===== src/rtl/empaquetador_escritura_mem.sv =====
// Packs a stream of 8-bit filtered pixels into little-endian memory words and
// issues one held write per word to the off-chip port, from a base address.
module empaquetador_escritura_mem #(
  parameter int BITS_DIRECCION_MEM = 14,
  parameter int BITS_MEMORY_DATA   = 32
) (
  input  logic                          clk,
  input  logic                          reset,
  input  logic                          iniciar,
  input  logic [BITS_DIRECCION_MEM-1:0] direccion_mem_inicio_resultado,
  input  logic [BITS_DIRECCION_MEM-1:0] escrituras_totales_mem,
  input  logic [7:0]                    pixel_resultado,
  input  logic                          pixel_valido,
  input  logic                          escritura_mem_completada,
  output logic                          listo_para_pixel,
  output logic                          write_mem,
  output logic [BITS_DIRECCION_MEM-1:0] address_mem,
  output logic [BITS_MEMORY_DATA-1:0]   write_data_mem,
  output logic                          escritura_finalizada
);

  localparam logic [BITS_DIRECCION_MEM-1:0] UNO = 1;

  typedef enum logic [1:0] {IDLE, ACTIVO, FIN} estado_t;

  estado_t                        estado_q, estado_d;
  logic [BITS_DIRECCION_MEM-1:0]  base_q, total_q;
  logic [BITS_DIRECCION_MEM-1:0]  aceptadas_q, completadas_q;
  logic [1:0]                     npix_q;
  logic                           acc_lleno_q;
  logic [BITS_MEMORY_DATA-1:0]    acc_q, hold_q;
  logic                           write_q;

  logic                           arranque, listo, acepta, libera, hold_libre;
  logic                           palabra_nueva, carga_hold, ultima;
  logic [BITS_DIRECCION_MEM-1:0]  completadas_inc;
  logic [BITS_MEMORY_DATA-1:0]    acc_con_pixel;

  assign arranque        = iniciar && (estado_q != ACTIVO);
  assign listo           = (estado_q == ACTIVO) && !acc_lleno_q && (aceptadas_q < total_q);
  assign acepta          = listo && pixel_valido;
  assign libera          = write_q && escritura_mem_completada;
  assign hold_libre      = !write_q || libera;
  assign palabra_nueva   = acepta && (npix_q == 2'd3);
  // A parked full word or a word completing now both go to the hold register
  // as soon as it is empty or being released on this edge.
  assign carga_hold      = hold_libre && (acc_lleno_q || palabra_nueva);
  assign completadas_inc = completadas_q + UNO;
  assign ultima          = libera && (completadas_inc == total_q);

  always_comb begin
    acc_con_pixel = acc_q;
    acc_con_pixel[{npix_q, 3'b000} +: 8] = pixel_resultado;
  end

  always_ff @(posedge clk) begin
    if (reset) estado_q <= IDLE;
    else       estado_q <= estado_d;
  end

  always_comb begin
    estado_d = estado_q;
    case (estado_q)
      IDLE, FIN: if (iniciar) estado_d = (escrituras_totales_mem == '0) ? FIN : ACTIVO;
      ACTIVO:    if (ultima) estado_d = FIN;
      default:   estado_d = IDLE;
    endcase
  end

  always_comb begin
    listo_para_pixel     = listo;
    write_mem            = write_q;
    address_mem          = base_q + completadas_q;
    write_data_mem       = hold_q;
    escritura_finalizada = (estado_q == FIN);
  end

  always_ff @(posedge clk) begin
    if (reset) begin
      base_q        <= '0;
      total_q       <= '0;
      aceptadas_q   <= '0;
      completadas_q <= '0;
      npix_q        <= '0;
      acc_lleno_q   <= 1'b0;
      acc_q         <= '0;
      hold_q        <= '0;
      write_q       <= 1'b0;
    end else if (arranque) begin
      base_q        <= direccion_mem_inicio_resultado;
      total_q       <= escrituras_totales_mem;
      aceptadas_q   <= '0;
      completadas_q <= '0;
      npix_q        <= '0;
      acc_lleno_q   <= 1'b0;
      acc_q         <= '0;
      write_q       <= 1'b0;
    end else begin
      if (acepta) begin
        npix_q <= npix_q + 2'd1;
        acc_q  <= acc_con_pixel;
      end
      if (palabra_nueva) aceptadas_q <= aceptadas_q + UNO;
      if (carga_hold) begin
        hold_q      <= acc_lleno_q ? acc_q : acc_con_pixel;
        acc_lleno_q <= 1'b0;
      end else if (palabra_nueva) begin
        acc_lleno_q <= 1'b1;
      end
      if (carga_hold)  write_q <= 1'b1;
      else if (libera) write_q <= 1'b0;
      if (libera) completadas_q <= completadas_inc;
    end
  end

endmodule


===== config.mk =====
export PLATFORM = asap7
export DESIGN_NAME = empaquetador_escritura_mem
export DESIGN_NICKNAME = d
export VERILOG_FILES = /design/src/rtl/empaquetador_escritura_mem.sv
export SDC_FILE = /design/constraint.sdc
export NUM_CORES = 1
export LEC_CHECK = 0
export ABC_AREA = 1
export BUFFER_PORTS_ARGS = -buffer_cell BUFx2_ASAP7_75t_R
export CORE_UTILIZATION = 25
export CORNER = BC
export CTS_CLUSTER_DIAMETER = 10
export DETAILED_ROUTE_END_ITERATION = 8
export GPL_ROUTABILITY_DRIVEN = 0
export SETUP_SLACK_MARGIN = 20.0
export SLEW_MARGIN = 20
export SYNTH_ARGS = -nofsm -noshare
export SYNTH_HDL_FRONTEND = slang
export SYNTH_SLANG_ARGS = --single-unit

===== constraint.sdc =====
# times in ps, capacitances in fF
create_clock -name clk -period 330 [get_ports clk]
set_input_delay 99 -clock clk [delete_from_list [all_inputs] [get_ports clk]]
set_output_delay 99 -clock clk [all_outputs]
set_load 0.5 [all_outputs]

==> results of run 1 <==
report_power, final:
part / internal (mW) / switching, mW
sequential: 0.606 / 0.0186
clock: 0.654 / 0.290
combinational: 0.112 / 0.128
state kept, by name, indices dropped and copies added (netlist names):
register        count
npix_q              2
write_data_mem     32
total_q            14
completadas_q      14
write_mem           1
acc_q              32
base_q             14
acc_lleno_q         1
aceptadas_q        14
estado_q            2
cell families after synthesis:
kind of cell,after synthesis,synth area share
adder cells (fa/ha/maj),9,0.0119
buffers and inverters,201,0.0932
XOR/XNOR,51,0.0694
flip-flops,126,0.311
AO/OA/AOI/OAI,325,0.281
AND/OR/NAND/NOR,269,0.233
synthesized netlist by cell type (all sizes together), types with 14 or more instances:
master | n | share of area
AOI21 | 77 | 0.076
AND2 | 20 | 0.015
OA211 | 19 | 0.019
AO21 | 141 | 0.10
DFFHQN | 126 | 0.31
BUF | 60 | 0.041
NAND2 | 68 | 0.052
OAI21 | 14 | 0.014
NOR2 | 115 | 0.086
OA21 | 65 | 0.056
INV | 141 | 0.052
XOR2 | 42 | 0.057
NAND3 | 40 | 0.055
final cells by class:
| cell class | count | area share |
|---|---|---|
| inverters | 141 | 0.0451 |
| well taps | 160 | 0.0338 |
| clock buffers | 27 | 0.0542 |
| clock inverters | 5 | 0.00285 |
| flip-flops and latches | 126 | 0.266 |
| multi-input cells | 654 | 0.513 |
| repair buffers | 137 | 0.0849 |
through the flow:
stage	instances	instance area, um2	utilization	total power, mW
global placement	1204	128	0.274	0.871
floorplan	981	118	-	0.828
CTS	1247	138	0.294	1.82
global route	1250	138	0.295	1.85
detailed placement	1204	128	0.274	0.872
finish	1250	138	0.295	1.81
critical path, stage by stage (launching register included):
cell and delay, ps:
DFFHQNx1 43, NOR2x2 12, FAx1 16, INVx1 12, FAx1 17, INVx1 16
FAx1 18, INVx1 12, AO221x1 23, NAND2x1 12, NOR2x1 11, OAI22x1 15
NOR2x1 10, OA21x2 18, XOR2x2 23, BUFx3 12
path summary, 6_finish.rpt:
kind / slack [ps] / endpoint / depth (start not counted)
setup / recovery: -98 / address_mem[10] / 15
hold / removal: 40 / acc_q[26]$_SDFFE_PP0P_ / 1
setup reg to reg: 40 / acc_q[15]$_SDFFE_PP0P_ / 13
hold reg to reg: 40 / acc_q[26]$_SDFFE_PP0P_ / 1
what timing repair did:
item	CTS	global route
setup buffers	11	3
endpoints found under the setup margin	12	12
pin swaps	18	13
gates resized for setup	21	5
endpoints found under the hold margin	0	0
cloned	0	0
routing by layer:
metal  vias to the layer above  share of wire
M3                         301           0.49
M1                        3369              -
M2                        4431           0.40
M7                           -              0
M4                          76          0.069
M5                           0          0.035
M6                           0              0
==> results.md, run 1 <==
* Outcome: finished, violations left
* Failing checks: negative setup slack
* Hold Crit Start: acc_q[26]$_SDFFE_PP0P_
* Reg2reg start: total_q[13]$_SDFFE_PP0P_
* GRT overflow at 0
* Final Cycle Share at 1.30
* Startpoint types: register
* Cells after Synth at 981
* Clock skew at 6.14 ps
* Largest net degree at the start of global routing at 67
* Setup Slack @ Placement at -37.6 ps
* Layout fillers at 2092
* Core ar. at 469 um2
* Mapped cell area at 118 um2
* WP data required at 231 ps
* Worst EP arrival at 329 ps
* CTS Hold Buffers Added at 0
* WHS at 40.4 ps
* IO Count at 90
* Total of max-cap violations at 0
* Layout cell share with drive strength beyond 1 at 0.321
* M4 usage at 0.0161
* Net count, final at 1121
* # rows at 80
* Final setup TNS at -666 ps
* Syn avg cell area at 0.120 um2
* DRT M2 WL at 965 um
* Final hold violations at 0
* Max Freq at 2330 MHz
* Vias per cell at 6.54
* Most common cell after layout, fill and taps aside: AO21x1
* Die Span Y at 23.7 um
* Worst-path clk slew at 10 ps
* First-pass DRT Iterations at 4
* Area Growth Syn to Fin at 17.0%
* Most frequent cells in the layout: AO21x1, INVx1, DFFHQNx1
* M4 wire length at 164 um
* Max Root-Sink Buffers at 2
* PD cells at 13100 mW/mm2
* Seq cells post-synth at 126
* Final-report setup violation count at 10
* Clk sink count at 126
* Synth Flop Type: DFFHQNx1
* Worst Setup SP: completadas_q[0]$_SDFFE_PP0P_
* GRT M2 Usage at 0.118
* Clock Latency Late Sink at 60 ps
* Max IR drop VDD at 10100 uV
* Drt drc at 0
* Max-slew violations at 0
* Hold crit path type: reg2reg
* DR WL M3 at 1.18 mm
* CP Capture Type: output port
* # port buffers at 89
* Vias in the first global route at 7694
* Overall Global Routing Usage at 0.0528
* Syn. warnings at 1
* First-pass GRT wire length at 3.82 mm
* Leak at 91.2 nW
* Htree depth at 4
* Multi-input combinational cell area at 70.9 um2
* Rel. slew slack at 0.602
* DP HPWL at 1.74 mm
* Initial DRC Count at 167
* Post-synth cell types at 35
* Routed vias at 8177
* Syn Nets at 1025
* Final worst slack at -98.4 ps
* Starting Density at 0.252
* Die ar. at 563 um2
* CP Class: reg2out
* WL final at 2.39 mm
* Worst Path Max Fanout at 3
* WL per Instance at 1.91 um
* FF/Latch Area at 36.8 um2
* CTS Root Cell: BUFx8
* CTS tree: built
* # diodes at 0
* Tightest Pin Transition at 127 ps
* Die width at 23.7 um
* Sequential share of the synthesized area at 0.311
* Final antenna-violating net count at 0
* Busiest layer in global routing: M2
* RSZ-0062 raised after global routing: true
* M3 GRT Util at 0.106
* FFs w/ async S/R, synth at 0
* Min cycle time layout at 428 ps
* CTS buffer count at 17
(Power assumes the default switching activity.)
==> run 2: changes to the inputs <==
--- a/config.mk
+++ b/config.mk
@@ -5,7 +5,6 @@
 export SDC_FILE = /design/constraint.sdc
 export NUM_CORES = 1
 export LEC_CHECK = 0
-export ABC_AREA = 1
 export BUFFER_PORTS_ARGS = -buffer_cell BUFx2_ASAP7_75t_R
 export CORE_UTILIZATION = 25
 export CORNER = BC
==> run 2 against run 1 <==
Against the previous run: the run still ends with negative setup slack unresolved; clock-buffer cell count unchanged; area after synthesis decreased by 13%; register-to-register slack got worse by 10 ps; cell count decreased by 17%; via count decreased by 13%; design area decreased by 13%; largest power group unchanged.
==> results.md, run 2 <==
* Max Root-Sink Buffers at 2 (unchanged)
* Synth Flop Type: DFFHQNx1 (unchanged)
* CTS buffer count at 17 (unchanged)
* Worst Path Max Fanout at 4 (was 3)
* # port buffers at 89 (unchanged)
* Core ar. at 404 um2 (was 469 um2)
* CTS tree: built (unchanged)
* Htree depth at 4 (unchanged)
* Crit path cell chain: NOR2x2, FAx1, INVx1, FAx1, BUFx3, MAJx2, AO21x1, OA211x2, OR5x1, AO32x1, OA211x2, MAJx2, MAJx2, XNOR2x2, BUFx3 (was NOR2x2, FAx1, INVx1, FAx1, INVx1, FAx1, INVx1, AO221x1, NAND2x1, NOR2x1, OAI22x1, NOR2x1, OA21x2, XOR2x2, BUFx3)
* CP Class: reg2out (unchanged)
* DRT M2 WL at 899 um (was 965 um)
* Syn. warnings at 1 (unchanged)
* Total chip power at 1.51 mW (was 1.81 mW)
* Top cells by area, synth: DFFHQNx1, OA211x2, NAND2x1, AOI211x1, AND3x1 (was DFFHQNx1, AO21x1, NOR2x1, AOI21x1, XOR2x2)
* Final worst slack at -173 ps (was -98.4 ps)
* CTS Hold Buffers Added at 0 (unchanged)
* PD cells at 12600 mW/mm2 (was 13100 mW/mm2)
* DP HPWL at 1.54 mm (was 1.74 mm)
* Final hold violations at 0 (unchanged)
* Overall Global Routing Usage at 0.0523 (was 0.0528)
* RSZ-0062 raised after global routing: true (unchanged)
* First-pass DRT Iterations at 3 (was 4)
* Mapped cell area at 103 um2 (was 118 um2)
* M4 wire length at 171 um (was 164 um)
* Max incr delay on CP at 44 ps (was 43 ps)
* WP data required at 231 ps (about the same)
* Layout cell share with drive strength beyond 1 at 0.443 (was 0.321)
* Yosys top cell area share at 0.358 (was 0.311)
* Final setup TNS at -1121 ps (was -666 ps)
* Clock Latency Late Sink at 64 ps (was 60 ps)
* Max-slew violations at 0 (unchanged)
* FFs w/ async S/R, synth at 0 (unchanged)
* CP Capture Type: output port (unchanged)
* Count leader, synth: DFFHQNx1 (was AO21x1)
* Leading area contributor after synthesis: DFFHQNx1 (unchanged)
* Max IR drop VDD at 3740 uV (was 10100 uV)
* Net count, final at 921 (was 1121)
* Commonest cells in the netlist: DFFHQNx1, NAND2x1, INVx1 (was AO21x1, INVx1, DFFHQNx1)
* Max Freq at 1990 MHz (was 2330 MHz)
* Syn avg cell area at 0.132 um2 (was 0.120 um2)
* IO Count at 90 (unchanged)
* Vias per cell at 6.84 (was 6.54)
* Final-report setup violation count at 12 (was 10)
* GRT overflow at 0 (unchanged)
* CP max-delay cell: DFFHQNx1 (unchanged)
* Final Cycle Share at 1.53 (was 1.30)
* Startpoint types: register (unchanged)
* Initial DRC Count at 89 (was 167)
* Largest net degree at the start of global routing at 50 (was 67)
* Clock skew at 4.32 ps (was 6.14 ps)
* Clk sink count at 126 (unchanged)
* Total of max-cap violations at 0 (unchanged)
* WL per Instance at 2.05 um (was 1.91 um)
* Hold crit path type: reg2reg (unchanged)
* Failing checks: negative setup slack (unchanged)
* First-pass GRT wire length at 3.34 mm (was 3.82 mm)
* Die Span Y at 22.3 um (was 23.7 um)
* Syn Nets at 824 (was 1025)
* Top delay family on crit path: compound AO/OA/AOI/OAI gates (unchanged)
* Rel. slew slack at 0.613 (was 0.602)
* CTS Root Cell: BUFx4 (was BUFx8)
* Worst EP arrival at 404 ps (was 329 ps)
* Final antenna-violating net count at 0 (unchanged)
* Tightest Pin Transition at 124 ps (was 127 ps)
* Most used cell, CP: MAJx2
* Routed vias at 7096 (was 8177)
* # rows at 74 (was 80)
* Sequential share of the synthesized area at 0.358 (was 0.311)
* Starting Density at 0.254 (was 0.252)
* Post-synth cell types at 36 (was 35)
* Die width at 22.3 um (was 23.7 um)
* Drt drc at 0 (unchanged)
* Cells after Synth at 780 (was 981)
* Worst-path clk slew at 11 ps (was 10 ps)
* Area Growth Syn to Fin at 16.6% (was 17.0%)
* WL final at 2.12 mm (was 2.39 mm)
* # diodes at 0 (unchanged)
* Die ar. at 496 um2 (was 563 um2)
* Most common cell after layout, fill and taps aside: DFFHQNx1 (was AO21x1)
* Outcome: finished, violations left (unchanged)
* Vias in the first global route at 6520 (was 7694)
* Seq cells post-synth at 126 (unchanged)
* Leak at 80.5 nW (was 91.2 nW)
* Min cycle time layout at 503 ps (was 428 ps)
* Most frequent cells in the layout: DFFHQNx1, NAND2x1, BUFx2 (was AO21x1, INVx1, DFFHQNx1)
* DR WL M3 at 994 um (was 1.18 mm)
* Worst path bufs/invs at 3 (was 4)
==> run 2: changes by cell type after synthesis, sizes merged, moves of 17 or more <==
cell    change
AO21      -108
NOR2       -98
AOI21      -71
INV        -65
OA211      +55
AND3       +43
NAND3      -40
AOI211     +32
OA21       -32
NAND2      +26
XNOR2      +23
OR3        +22
XOR2       -17
==> run 2: path summary, 6_finish.rpt <==
check | from | end | slack (ps) | cells past startpoint
setup reg to reg | completadas_q[3]$_SDFFE_PP0P_ | estado_q[1]$_SDFFE_PP0P_ | 30 | 11
hold reg to reg | aceptadas_q[10]$_SDFFE_PP0P_ | aceptadas_q[10]$_SDFFE_PP0P_ | 39 | 1
setup / recovery | completadas_q[0]$_SDFFE_PP0P_ | address_mem[13] | -173 | 15
hold / removal | aceptadas_q[10]$_SDFFE_PP0P_ | aceptadas_q[10]$_SDFFE_PP0P_ | 39 | 1
==> run 2: power breakdown <==
group	switching [mW]	internal [mW]	leakage [nW]
combinational	0.0822	0.0971	54.4
clock	0.254	0.463	5.42
sequential	0.0157	0.595	20.7
==> run 2: cell type report <==
cell class              count  area [um2]
flip-flops and latches    126        36.7
fillers                  1799         284
well taps                 148        4.32
inverters                  76        3.37
multi-input cells         511        57.7
clock inverters             5       0.423
clock buffers              27        5.39
repair buffers            145        11.8
==> run 2: logic make-up after synthesis <==
kind of cell | count (synthesis) | share of synthesized area
buffers and inverters | 143 | 0.0822
AOI/OAI and AO/OA | 199 | 0.238
and+or+nand+nor | 237 | 0.208
xor gates and xnor gates | 57 | 0.0893
adders and majority gates | 18 | 0.0251
DFF | 126 | 0.358
==> run 2: per-stage QoR <==
stage / cells / setup WS, ps / util / hold slack (ps) / cell area [um2]
global route: 1038 / -190 / 0.297 / 40.0 / 120
floorplan: 780 / -101 / - / 36.7 / 103
global placement: 998 / -108 / 0.279 / 38.9 / 113
detailed placement: 998 / -110 / 0.279 / 38.9 / 113
CTS: 1038 / -180 / 0.296 / 39.2 / 120
finish: 1038 / -173 / 0.297 / 39.1 / 120
==> run 2: worst register-to-register path, stage delays in order (launching register included) <==
cell      delay [ps]
DFFHQNx1          39
BUFx3             17
BUFx3             15
OR4x1             34
OR5x1             46
OR3x2             37
NAND2x2           12
XNOR2x1           16
OA21x2            18
AND4x1            24
AND3x1            19
OA21x2            16
==> run 2: layer usage <==
layer | part of all wire | global-route usage | vias up
M1 | - | - | 2869
M2 | 0.42 | 0.122 | 3872
M3 | 0.47 | 0.0982 | 294
M4 | 0.081 | 0.0200 | 61
M5 | 0.027 | 0.0159 | 0
M6 | 0 | 0 | 0
M7 | 0 | 0 | -
==> run 2: timing repair <==
action / in CTS / in global routing
resized for setup: 16 / 4
endpoints found under the setup margin: 13 / 13
setup buffers: 8 / 0
pin swaps: 20 / 5
